--- src/rtl/fetch_queue.sv ---
// Instruction fetch queue between fetch and decode: a DEPTH-entry circular FIFO
// with registered storage, no bypass, and a flush that discards all entries.
`ifndef ADDR_WIDTH
`define ADDR_WIDTH 32
`endif

module fetch_queue #(
  parameter int DEPTH = 8,
  parameter int AW    = `ADDR_WIDTH
) (
  input  logic                         clk,
  input  logic                         rst,
  input  logic                         flush,
  input  logic                         in_valid,
  input  logic [AW-1:0]                in_pc,
  input  logic [31:0]                  in_instr,
  input  logic                         in_guesses_branch,
  input  logic [AW-1:0]                in_prediction,
  output logic                         in_ready,
  output logic                         out_valid,
  output logic [AW-1:0]                out_pc,
  output logic [31:0]                  out_instr,
  output logic                         out_guesses_branch,
  output logic [AW-1:0]                out_prediction,
  input  logic                         out_ready,
  output logic [$clog2(DEPTH+1)-1:0]   count
);

  localparam int PW = $clog2(DEPTH);
  localparam int CW = $clog2(DEPTH+1);

  typedef struct packed {
    logic [AW-1:0] pc;
    logic [31:0]   instr;
    logic          guesses_branch;
    logic [AW-1:0] prediction;
  } entry_t;

  entry_t        mem [DEPTH];
  logic [PW-1:0] head;
  logic [PW-1:0] tail;
  logic          push;
  logic          pop;

  // Readiness depends only on occupancy, so a full queue never passes through.
  assign in_ready  = (count != CW'(DEPTH));
  assign out_valid = (count != '0);
  assign push      = in_valid && in_ready && !flush;
  assign pop       = out_valid && out_ready && !flush;

  assign out_pc             = mem[head].pc;
  assign out_instr          = mem[head].instr;
  assign out_guesses_branch = mem[head].guesses_branch;
  assign out_prediction     = mem[head].prediction;

  // Pointers are PW bits wide and DEPTH is a power of two, so +1 wraps to 0.
  always_ff @(posedge clk or posedge rst) begin
    if (rst) begin
      head  <= '0;
      tail  <= '0;
      count <= '0;
      // NOTE: storage is reset too, so out_* read zero while the queue is empty after reset.
      for (int i = 0; i < DEPTH; i++) begin
        mem[i] <= '0;
      end
    end else if (flush) begin
      head  <= '0;
      tail  <= '0;
      count <= '0;
    end else begin
      // NOTE: non-blocking assignments let push and pop read the pre-edge pointers and count.
      if (push) begin
        mem[tail] <= entry_t'{pc: in_pc, instr: in_instr,
                              guesses_branch: in_guesses_branch,
                              prediction: in_prediction};
        tail      <= tail + PW'(1);
      end
      if (pop) begin
        head <= head + PW'(1);
      end
      if (push && !pop) begin
        count <= count + CW'(1);
      end else if (pop && !push) begin
        count <= count - CW'(1);
      end
    end
  end

endmodule

--- config.mk ---
export PLATFORM = ihp-sg13g2
export DESIGN_NAME = fetch_queue
export DESIGN_NICKNAME = d
export VERILOG_FILES = /design/src/rtl/fetch_queue.sv
export SDC_FILE = /design/constraint.sdc
export NUM_CORES = 1
export LEC_CHECK = 0
export ABC_AREA = 0
export BUFFER_PORTS_ARGS = -buffer_cell sg13g2_buf_1
export CORE_AREA = 18 18 366 369
export CTS_CLUSTER_SIZE = 4
export DETAILED_ROUTE_END_ITERATION = 8
export DIE_AREA = 0 0 384 387
export PLACE_DENSITY = 0.76
export SKIP_LAST_GASP = 1
export SLEW_MARGIN = 0
export SYNTH_ARGS = -nofsm -noshare
export SYNTH_HDL_FRONTEND = slang
export SYNTH_SLANG_ARGS = --single-unit
--- constraint.sdc ---
create_clock -name clk -period 42.7 [get_ports clk]
set_clock_uncertainty 0.05 [all_clocks]
set_input_delay 2.135 -clock clk [delete_from_list [all_inputs] [get_ports clk]]
set_output_delay 2.135 -clock clk [all_outputs]
set_load 0.02 [all_outputs]
# Yosys cells after proc, flatten, opt, wreduce, memory -nomap -nowiden

Cells that the tools add are included.

Register bits: 786
Input bits: 102
Output and inout port bits: 103
Logic and storage cells: 74

Add/sub/neg operators: 4
$lt $le $gt $ge: 3
Eq/ne operators: 1
Muxes and demuxes: 13
Bitwise gates (word level): 3
Reductions and logical operators: 15

Operators with widths:

| operator                                                   | number |
|---|---|
| bitwise mux 776 bit                                        | 1 |
| binary-select mux 97 bit (select 3 bit)                    | 1 |
| demux 97 bit (select 3 bit)                                | 1 |
| two-way mux 97 bit                                         | 3 |
| two-way mux 3 bit                                          | 4 |
| two-way mux 4 bit                                          | 3 |
| >= comparator 4 bit, second input constant                 | 2 |
| NOT 3 -> 4 bit                                             | 2 |
| logical AND 1 bit                                          | 7 |
| adder 3 x 1 -> 3 bit, second input constant                | 2 |
| adder 4 x 1 -> 4 bit, second input constant                | 1 |
| less-than comparator 4 x 1 -> 1 bit, second input constant | 1 |
| inequality test 4 bit, second input constant               | 1 |
| nonzero test 2 bit                                         | 2 |
| nonzero test 4 bit                                         | 1 |
| subtractor 4 x 1 -> 4 bit, second input constant           | 1 |
| zero test 1 bit                                            | 3 |
| nonzero test 3 bit                                         | 1 |
| AND reduction 2 bit                                        | 1 |
| NOT 1 bit                                                  | 1 |

# Depth between registers and ports, before layout

Gate-level depths: netlist (run 1).

Word-level depth: 8
Mapped depth: 11

# Worst setup path after synthesis (run 1)

No wires, ideal clock.

Path kind: register -> output
From: register head[1]
To: output port out_instr[0]
Data arrival time: 1.130 ns
Required time: 40.515 ns
Setup slack: 39.385 ns
Cell stages (with the launch flop): 6
Path buffers: 3
Cells stage by stage: dfrbpq_1 > buf_1 > buf_2 > buf_1 > mux4_1 > mux2_1

Word-level cells in the longest chain between the ends: 4

Ends and longest elaborated chain:

| element                                 | line | text |
|---|---|---|
| from (decl)                             | 40   | `logic [PW-1:0] head;` |
| from (signal assigned)                  | 79   | `head <= head + PW'(1);` |
| NOT 3 -> 4 bit (implied by the code)    | 52   | `assign out_instr = mem[head].instr;` |
| binary-select mux 97 bit (select 3 bit) | 52   |  |
| two-way mux 97 bit (2 in series)        | n/a  |  |
| to (decl)                               | 22   | `output logic [31:0] out_instr,` |

Every way passes these cells. The select of a mux whose other input is x is not followed.

# Worst setup path after layout (run 1)

From: register head[0]
To: output port out_prediction[6]

Word-level cells in the longest chain between the ends: 4

Ends and longest elaborated chain:

| element                                                | line | text |
|---|---|---|
| NOT 3 -> 4 bit (implied by the code)                   | 54   | `assign out_prediction = mem[head].prediction;` |
| binary-select mux 97 bit (select 3 bit)                | 54   |  |
| two-way mux 97 bit (implied by the code) (2 in series) | 54   |  |
| to (decl)                                              | 24   | `output logic [AW-1:0] out_prediction,` |

Every way passes these cells. The select of a mux whose other input is x is not followed.

==> impl_metrics.py, run 1 <==
metrics = {
    "run_status": {
        "status": "finished, violations left",
        "violations": "max-fanout violations",
    },
    "synth": {
        "synth_common_cells": "mux2_1, dfrbpq_1, mux4_1",
        "yosysMostFrequentCell": "mux2_1",
        "synthSimpleGateAreaFrac_pct": 0.693,
        "synthCells": 2185,
        "avgSynthCellArea_um2": 30.2,
        "synth_cell_types": 31,
        "yosysTopAreaCell": "dfrbpq_1",
        "syn_nets": 2287,
        "synth_top_cell_area_share_pct": 58.4,
        "synth_seq_cells": 786,
        "synthTopCellsByArea": "dfrbpq_1, mux2_1, mux4_1",
        "yosys_warnings": 1,
        "synth_compound_area_share_pct": 0.237,
        "synth_comb_area_leader": "multiplexers",
        "synthXorXnorAreaFrac_pct": 0.132,
        "synth_flop_cell": "dfrbpq_1",
        "yosysSeqAreaShare_pct": 58.4,
        "synth.area.mux_share_pct": 35.2,
        "syn_area_um2": 65900,
    },
    "floorplanning": {
        "tap_cells": 0,
        "core_um2": 121000,
        "dieArea_um2": 149000,
        "initial_core_util_pct": 54.6,
        "rows": 92,
        "pin_count": 205,
        "die_h_um": 387,
        "die_x_um": 384,
    },
    "setup_path": {
        "regToRegSetupSlack_ns": 39.63,
        "timing.rr.end": "mem[136]",
        "required_ns": 40.51,
        "worstSetupStartpointType": "flip-flop",
        "cp.arrival_ns": 3.34,
        "rr_worst_depth": 10,
        "crit_end": "out_prediction[6]",
        "crit_start": "head[0]",
        "endpoint_kind": "output pin",
        "r2r_start": "count[1]",
        "critPathMaxFanout": 8,
        "path_class": "reg2out",
    },
    "sta": {
        "final_max_slew_viol_count": 0,
        "slew_headroom_pct": 73.8,
        "finalHoldViolCount": 0,
        "setup_viol": 0,
        "layout_min_cycle_time_ns": 5.53,
        "drv_fanout": 1,
        "fmax_mhz": 181,
        "worst_pin_slew_ns": 0.656,
        "rsz0062_at_grt": "false",
        "period_share_pct": 12.9,
        "fin_setup_tns_ns": 0,
        "worst_hold_slack_ns": 0.262,
    },
    "min_path": {
        "hold_path_class": "reg2reg",
    },
    "grt": {
        "grt_start_max_net_pins": 17,
        "busiest_layer": "Metal2",
        "gr-total-overflow": 0,
        "metal4_usage_pct": 0.159,
        "grt_pass1_vias": 22900,
        "use_metal3_pct": 16.9,
        "antenna_found_initial": 0,
        "grt_pass1_wl_um": 181000,
        "metal2_usage_pct": 25.1,
        "grt_usage_pct": 10.3,
    },
    "cts": {
        "cts-root-buf": "buf_16",
        "cts_resized": 0,
        "cts_buffers": 246,
        "ctsHoldBuffers": 0,
        "clkSlewWorstSetupHoldPaths_ns": 0.02,
        "post-cts-setup-buffers": 0,
        "cts_max_path_buffers": 4,
        "clock-sinks": 786,
        "clock_latency_ns": 0.41,
        "cts_tree": "built",
        "cts_max_level": 5,
    },
    "drt": {
        "num_vias": 20200,
        "drt_wl_total_um": 119000,
        "wl_per_cell_um": 43.8,
        "ant_nets": 0,
        "viasPerCell": 7.47,
        "drcViolationCount": 0,
        "first_pass_iters": 4,
        "drtIter0Drc": 944,
    },
    "pwr": {
        "switching_share_pct": 17.6,
        "power.density_nw_per_um2": 34.5,
        "p_clk_share_pct": 43.0,
        "ir_drop_uv": 499,
        "power_frac_comb_pct": 10.7,
        "switching_power_uw": 471,
        "leakagePower_uw": 3.47,
        "pwr-share-seq_pct": 46.3,
        "internal-power_uw": 2210,
    },
    "place": {
        "routabilityCongestion": 0.494,
        "portBuffers": 204,
        "dp.final_hpwl_um": 82600,
    },
    "final_layout": {
        "layout-drive-gt1-share_pct": 9.60,
        "final.fill_count": 4816,
        "final_nets": 2807,
        "antenna_cells": 0,
        "area_delta_synth_final_pct": 17.8,
    },
    "flow_run": {
        "drv_cap": 0,
    },
}
==> critical path, cell delays in order, from the launching register on <==
cell      delay, ns
dfrbpq_1       0.37
buf_1          0.30
buf_1          0.34
buf_1          0.37
buf_1          0.35
buf_1          0.30
buf_1          0.34
mux4_1         0.31
mux2_1         0.12
buf_1          0.12
==> area by class of cell <==
cell class	instances	area, um^2	area share (%)
Sequential cell	786	38500	49.6
Clock buffer	251	11400	14.7
Timing Repair Buffer	530	3850	4.95
Inverter	6	32.7	0.0420
Multi-Input combinational cell	1135	23900	30.8
Clock inverter	1	7.26	0.00934
==> stage by stage <==
step / instances / util (%) / total power [uW] / cell area (um^2) / worst slack (ns)
after global placement: 2457 / 54.9 / 1520 / 66300 / 37.65
after floorplan: 2185 / - / 1500 / 65900 / 27.14
final: 2709 / 64.3 / 2680 / 77700 / 37.17
after detailed placement: 2457 / 54.9 / 1530 / 66300 / 37.61
after CTS: 2709 / 64.3 / 2690 / 77700 / 37.12
after global routing: 2709 / 64.3 / 2750 / 77700 / 36.96
==> metal layers <==
| layer | up-vias | wire [um] |
|---|---|---|
| Metal1 | 9992 | - |
| Metal2 | 10000 | 63100 |
| Metal4 | 2 | 1690 |
| Metal5 | - | 1 |
| Metal3 | 231 | 54000 |
==> how the worst min path moves through the flow <==
stage / cells after the start / slack [ns] / end / startpoint
after floorplan: 1 / 0.25 / mem[582] / mem[582]
after global placement: 1 / 0.26 / mem[593] / mem[593]
after detailed placement: 1 / 0.26 / mem[762] / mem[762]
after CTS: 1 / 0.27 / mem[760] / mem[760]
after global routing: 1 / 0.27 / mem[770] / mem[770]
final: 1 / 0.26 / mem[264] / mem[264]
==> cell usage in the layout (no fill, tap or decap), types with 3 or more instances in the layout <==
| cell type | n |
|---|---|
| nor2_2 | 5 |
| buf_1 | 530 |
| xnor2_1 | 3 |
| mux4_1 | 194 |
| nor4_1 | 3 |
| a21oi_1 | 6 |
| nand2_1 | 4 |
| nor2_1 | 12 |
| nand2b_1 | 3 |
| buf_16 | 251 |
| mux2_1 | 873 |
| nand3b_1 | 3 |
| inv_1 | 6 |
| o21ai_1 | 5 |
| xor2_1 | 3 |
| dfrbpq_1 | 786 |
| nand3_1 | 5 |
==> state kept, by name, summed over array words and instances, names as in the netlist <==
register,cells
mem,776
tail,3
count,4
head,3
==> power by group through the flow <==
stage	Sequential [uW]	Combinational, uW	Clock (uW)
final	1240	287	1150
after global routing	1250	309	1190
after CTS	1240	291	1160
after detailed placement	1250	288	0
after global placement	1240	283	0
after floorplan	1270	227	0
==> kinds of logic (layout without fill, tap and decap cells) <==
kind of cell	count (synthesis)	after routing
multiplexers	1067	1067
flip-flops	786	786
buffers and inverters	264	788
AND/OR/NAND/NOR	47	47
AO/OA/AOI/OAI	15	15
XOR/XNOR	6	6
(Power assumes the default switching activity.)
==> inputs of run 2 (changes only) <==
==> constraint.sdc (replaced) <==
create_clock -name clk -period 5.6 [get_ports clk]
set_clock_uncertainty 0.05 [all_clocks]
set_input_delay 0.28 -clock clk [delete_from_list [all_inputs] [get_ports clk]]
set_output_delay 0.28 -clock clk [all_outputs]
set_load 0.02 [all_outputs]
==> impl_metrics.py, run 2 (same netlist as run 1, synthesis figures left out) <==
metrics = {
    "run_status": {
        "status": "finished, violations left",
        "violations": "max-fanout violations",
    },
    "drt": {
        "drtIter0Drc": 963,
        "wl_per_cell_um": 43.2,
        "ant_nets": 0,
        "num_vias": 19900,
        "wl_metal3_um": 53700,
        "metal2_length_um": 62600,
        "drt_wl_total_um": 117000,
        "routed.top_layer": "Metal4",
        "drcViolationCount": 0,
        "viasPerCell": 7.33,
        "first_pass_iters": 4,
        "metal4_length_um": 1050,
    },
    "min_path": {
        "hold_path_class": "in2reg",
    },
    "cts": {
        "cts_max_path_buffers": 4,
        "cts_resized": 0,
        "cts-root-buf": "buf_16",
        "cts_tree": "built",
        "clock-sinks": 786,
        "cts_max_level": 5,
        "clock_latency_ns": 0.41,
        "clkSlewWorstSetupHoldPaths_ns": 0.02,
        "cts_buffers": 246,
    },
    "sta": {
        "slew_headroom_pct": 72.2,
        "layout_min_cycle_time_ns": 3.08,
        "drv_fanout": 1,
        "fmax_mhz": 325,
        "finalHoldViolCount": 0,
        "rsz0062_at_grt": "false",
        "final_max_slew_viol_count": 0,
        "fin_setup_tns_ns": 0,
        "period_share_pct": 54.9,
        "setup_viol": 0,
        "worst_pin_slew_ns": 0.697,
    },
    "final_layout": {
        "antenna_cells": 0,
        "layout-drive-gt1-share_pct": 9.73,
        "multi_input_comb_area_um2": 23900,
        "largest_register_ffs": 776,
        "largestRegisters": "mem x776, count x4",
        "seq_area_um2": 38500,
        "area_delta_synth_final_pct": 17.9,
        "final.fill_count": 4835,
        "final_nets": 2812,
        "final_common_cell": "mux2_1",
        "top_register": "mem",
        "final_cell_mix": "mux2_1, dfrbpq_1, buf_1",
    },
    "place": {
        "dp.final_hpwl_um": 82600,
        "portBuffers": 204,
        "routabilityCongestion": 0.502,
    },
    "grt": {
        "grt_pass1_wl_um": 178000,
        "gr-total-overflow": 0,
        "grt_usage_pct": 10.1,
        "grt_start_max_net_pins": 17,
        "antenna_found_initial": 0,
        "grt_pass1_vias": 22700,
    },
    "setup_path": {
        "slowest_stage": "buf_1",
        "critPathMaxFanout": 8,
        "endpoint_kind": "output pin",
        "path_buf_inv": 5,
        "required_ns": 5.27,
        "worstSetupStartpointType": "flip-flop",
        "path_class": "reg2out",
        "path_cells": "buf_1, buf_1, buf_1, buf_1, mux4_1, mux2_1, buf_1",
        "cp_slowest_stage_delay_ns": 0.40,
        "path_common_cell": "buf_1",
        "cp.arrival_ns": 2.75,
        "worst_path_dominant_cell_family": "buffers and inverters",
    },
    "pwr": {
        "power.density_nw_per_um2": 263,
        "leakagePower_uw": 3.47,
        "ir_drop_uv": 5380,
        "finalPower_uw": 20400,
    },
    "floorplanning": {
        "pin_count": 205,
        "tap_cells": 0,
        "initial_core_util_pct": 54.6,
        "die_x_um": 384,
        "die_h_um": 387,
        "rows": 92,
        "core_um2": 121000,
        "dieArea_um2": 149000,
    },
    "flow_run": {
        "drv_cap": 0,
    },
}
[run 2: final timing paths]
kind / from / to / slack (ns) / cells after the start
worst min register to register: mem[509] / mem[509] / 0.26 / 1
max in group asynchronous: rst / mem[209] / 3.73 / 8
worst min-delay path: in_pc[15] / mem[468] / 0.11 / 2
worst max-delay path: head[0] / out_prediction[31] / 2.52 / 7
min in group asynchronous: rst / mem[628] / 0.27 / 3
worst max register to register: count[2] / mem[586] / 2.95 / 9
[run 2: stage by stage]
step	setup WS (ns)	utilization (%)	instance area (um^2)	hold WS [ns]	instances
2_1_floorplan	1.72	-	65900	0.248	2185
3_3_place_gp	2.91	54.9	66400	0.258	2461
3_5_place_dp	2.87	54.9	66400	0.259	2461
4_1_cts	2.45	64.4	77800	0.0434	2714
5_1_grt	2.30	64.4	77800	0.0380	2714
6_report	2.52	64.4	77800	0.110	2714
[run 2: what timing repair did]
item	in CTS	in global routing
hold endpoints to repair	2	0
setup buffers	0	0
hold buffers	1	0
[run 2: final cells by class]
type                            instances  area share (%)
Clock buffer                          251            14.6
Sequential cell                       786            49.5
Multi-Input combinational cell       1135            30.8
Inverter                                6          0.0490
Clock inverter                          1         0.00933
Timing Repair Buffer                  535            5.02
[run 2: per-layer routing]
metal / GRT usage [%] / up-vias
Metal5: 0 / -
Metal4: 0.137 / 0
Metal3: 16.8 / 138
Metal2: 24.4 / 9791
Metal1: - / 9977
[run 2: report_power, final]
group | internal, uW | switching, uW
combinational | 1280 | 917
sequential | 9060 | 385
clock | 6490 | 2280
==> inputs of run 3 (changes only) <==
==> constraint.sdc (replaced) <==
create_clock -name clk -period 3 [get_ports clk]
set_clock_uncertainty 0.05 [all_clocks]
set_input_delay 0.15 -clock clk [delete_from_list [all_inputs] [get_ports clk]]
set_output_delay 0.15 -clock clk [all_outputs]
set_load 0.02 [all_outputs]
==> impl_metrics.py, run 3 (same netlist as run 1, synthesis figures left out) <==
metrics = {
    "cts": {
        "clock_latency_ns": 0.41,
        "cts_max_level": 5,
        "clock-sinks": 786,
        "cts_resized": 0,
        "cts_tree": "built",
        "cts-root-buf": "buf_16",
        "clkSlewWorstSetupHoldPaths_ns": 0.02,
        "cts_max_path_buffers": 4,
        "cts_buffers": 246,
    },
    "drt": {
        "num_vias": 20500,
        "drtIter0Drc": 992,
        "metal2_length_um": 64200,
        "drcViolationCount": 0,
        "wl_metal3_um": 55200,
        "ant_nets": 0,
        "drt_wl_total_um": 121000,
        "routed.top_layer": "Metal4",
        "wl_per_cell_um": 42.4,
        "first_pass_iters": 4,
        "metal4_length_um": 1280,
        "viasPerCell": 7.22,
    },
    "pwr": {
        "finalPower_uw": 38300,
        "internal-power_uw": 31500,
        "leakagePower_uw": 3.39,
        "switching_share_pct": 17.7,
        "power_frac_comb_pct": 11.0,
        "ir_drop_uv": 5190,
        "p_clk_share_pct": 43.0,
        "switching_power_uw": 6760,
        "power.density_nw_per_um2": 480,
        "pwr-share-seq_pct": 46.1,
    },
    "run_status": {
        "violations": "max-fanout violations",
        "status": "finished, violations left",
    },
    "sta": {
        "slew_headroom_pct": 77.5,
        "fmax_mhz": 428,
        "final_max_slew_viol_count": 0,
        "finalHoldViolCount": 0,
        "setup_viol": 0,
        "period_share_pct": 78.0,
        "worst_pin_slew_ns": 0.563,
        "drv_fanout": 1,
        "fin_setup_tns_ns": 0,
        "rsz0062_at_grt": "false",
        "setup_ws_ns": 0.661,
        "layout_min_cycle_time_ns": 2.34,
    },
    "setup_path": {
        "endpoint_kind": "output pin",
        "worstSetupStartpointType": "flip-flop",
        "cp.arrival_ns": 2.14,
        "crit_start": "head[0]",
        "regToRegSetupSlack_ns": 0.89,
        "crit_end": "out_prediction[18]",
        "rr_worst_depth": 7,
        "required_ns": 2.80,
        "r2r_start": "count[3]",
        "critPathMaxFanout": 8,
        "timing.rr.end": "mem[670]",
        "path_class": "reg2out",
    },
    "floorplanning": {
        "pin_count": 205,
        "die_x_um": 384,
        "core_um2": 121000,
        "tap_cells": 0,
        "dieArea_um2": 149000,
        "initial_core_util_pct": 54.6,
        "rows": 92,
        "die_h_um": 387,
    },
    "final_layout": {
        "final_common_cell": "mux2_1",
        "final_nets": 2944,
        "final_cell_mix": "mux2_1, dfrbpq_1, buf_1",
        "area_delta_synth_final_pct": 21.0,
        "postLayoutCoreUtil_pct": 66.0,
        "layout-drive-gt1-share_pct": 10.9,
        "largest_register_ffs": 776,
        "largestRegisters": "mem x776, count x4",
        "antenna_cells": 0,
        "top_register": "mem",
    },
    "min_path": {
        "hold_path_class": "in2reg",
    },
    "grt": {
        "grt_pass1_vias": 23500,
        "antenna_found_initial": 0,
        "grt_start_max_net_pins": 17,
        "grt_usage_pct": 10.5,
        "grt_pass1_wl_um": 184000,
        "gr-total-overflow": 0,
    },
    "flow_run": {
        "drv_cap": 0,
    },
    "place": {
        "dp_slack_ns": 0.902,
        "routabilityCongestion": 0.497,
        "portBuffers": 204,
        "dp.final_hpwl_um": 83000,
    },
}
==> run 3: cell count changes in the layout (fill, tap and decap cells not counted) <==
cell / delta
dlygate4sd3_1: +99
buf_2: +37
buf_4: +4
buf_8: +4
inv_4: -1
buf_1: -12
inv_8: +1
==> run 3: power groups by stage <==
stage | Sequential [uW] | Clock, uW | Combinational [uW]
after floorplan | 17500 | 0 | 3230
after global placement | 17600 | 0 | 4030
after detailed placement | 17700 | 0 | 4100
after CTS | 17600 | 16500 | 4240
after global routing | 17800 | 16900 | 4500
final | 17600 | 16400 | 4190
==> run 3: stage by stage <==
stage / area, um^2 / std cells / hold WS, ns
after floorplan: 66000 / 2185 / 0.248
after global placement: 66800 / 2494 / 0.258
after detailed placement: 66800 / 2494 / 0.259
after CTS: 79800 / 2846 / 0.0112
after global routing: 79800 / 2846 / 0.0531
final: 79800 / 2846 / 0.0796
==> run 3: timing repair <==
| item | in CTS | in global routing |
|---|---|---|
| setup buffers | 0 | 0 |
| hold buffers | 100 | 0 |
| endpoints found under the hold margin | 775 | 0 |
==> run 3: layout make-up <==
| cell class | instances | area, um^2 |
|---|---|---|
| clock inverters | 1 | 7.26 |
| flip-flops and latches | 786 | 38500 |
| multi-input cells | 1135 | 23900 |
| inverters | 6 | 45.4 |
| clock buffers | 251 | 11400 |
| repair buffers | 667 | 5920 |
| fillers | 4656 | 41100 |
==> run 3: how the worst min path moves through the flow <==
stage                     slack [ns]     start  cells after the start        to
after floorplan                 0.25  mem[582]                      1  mem[582]
after global placement          0.26  mem[650]                      1  mem[650]
after detailed placement        0.26  mem[303]                      1  mem[303]
after CTS                       0.01  in_valid                      5  count[1]
after global routing            0.05  in_valid                      4  count[2]
final                           0.08  in_valid                      5  count[1]
==> run 3: critical path, cell delays in order (launching register included) <==
cell	delay, ns
dfrbpq_1	0.38
buf_8	0.18
buf_1	0.27
buf_1	0.32
mux4_1	0.31
mux2_1	0.14
buf_1	0.12
==> run 3: layer usage <==
metal | track usage, % | vias to the layer above
Metal2 | 25.4 | 10100
Metal4 | 0.0711 | 0
Metal5 | 0 | -
Metal1 | - | 10200
Metal3 | 17.3 | 206
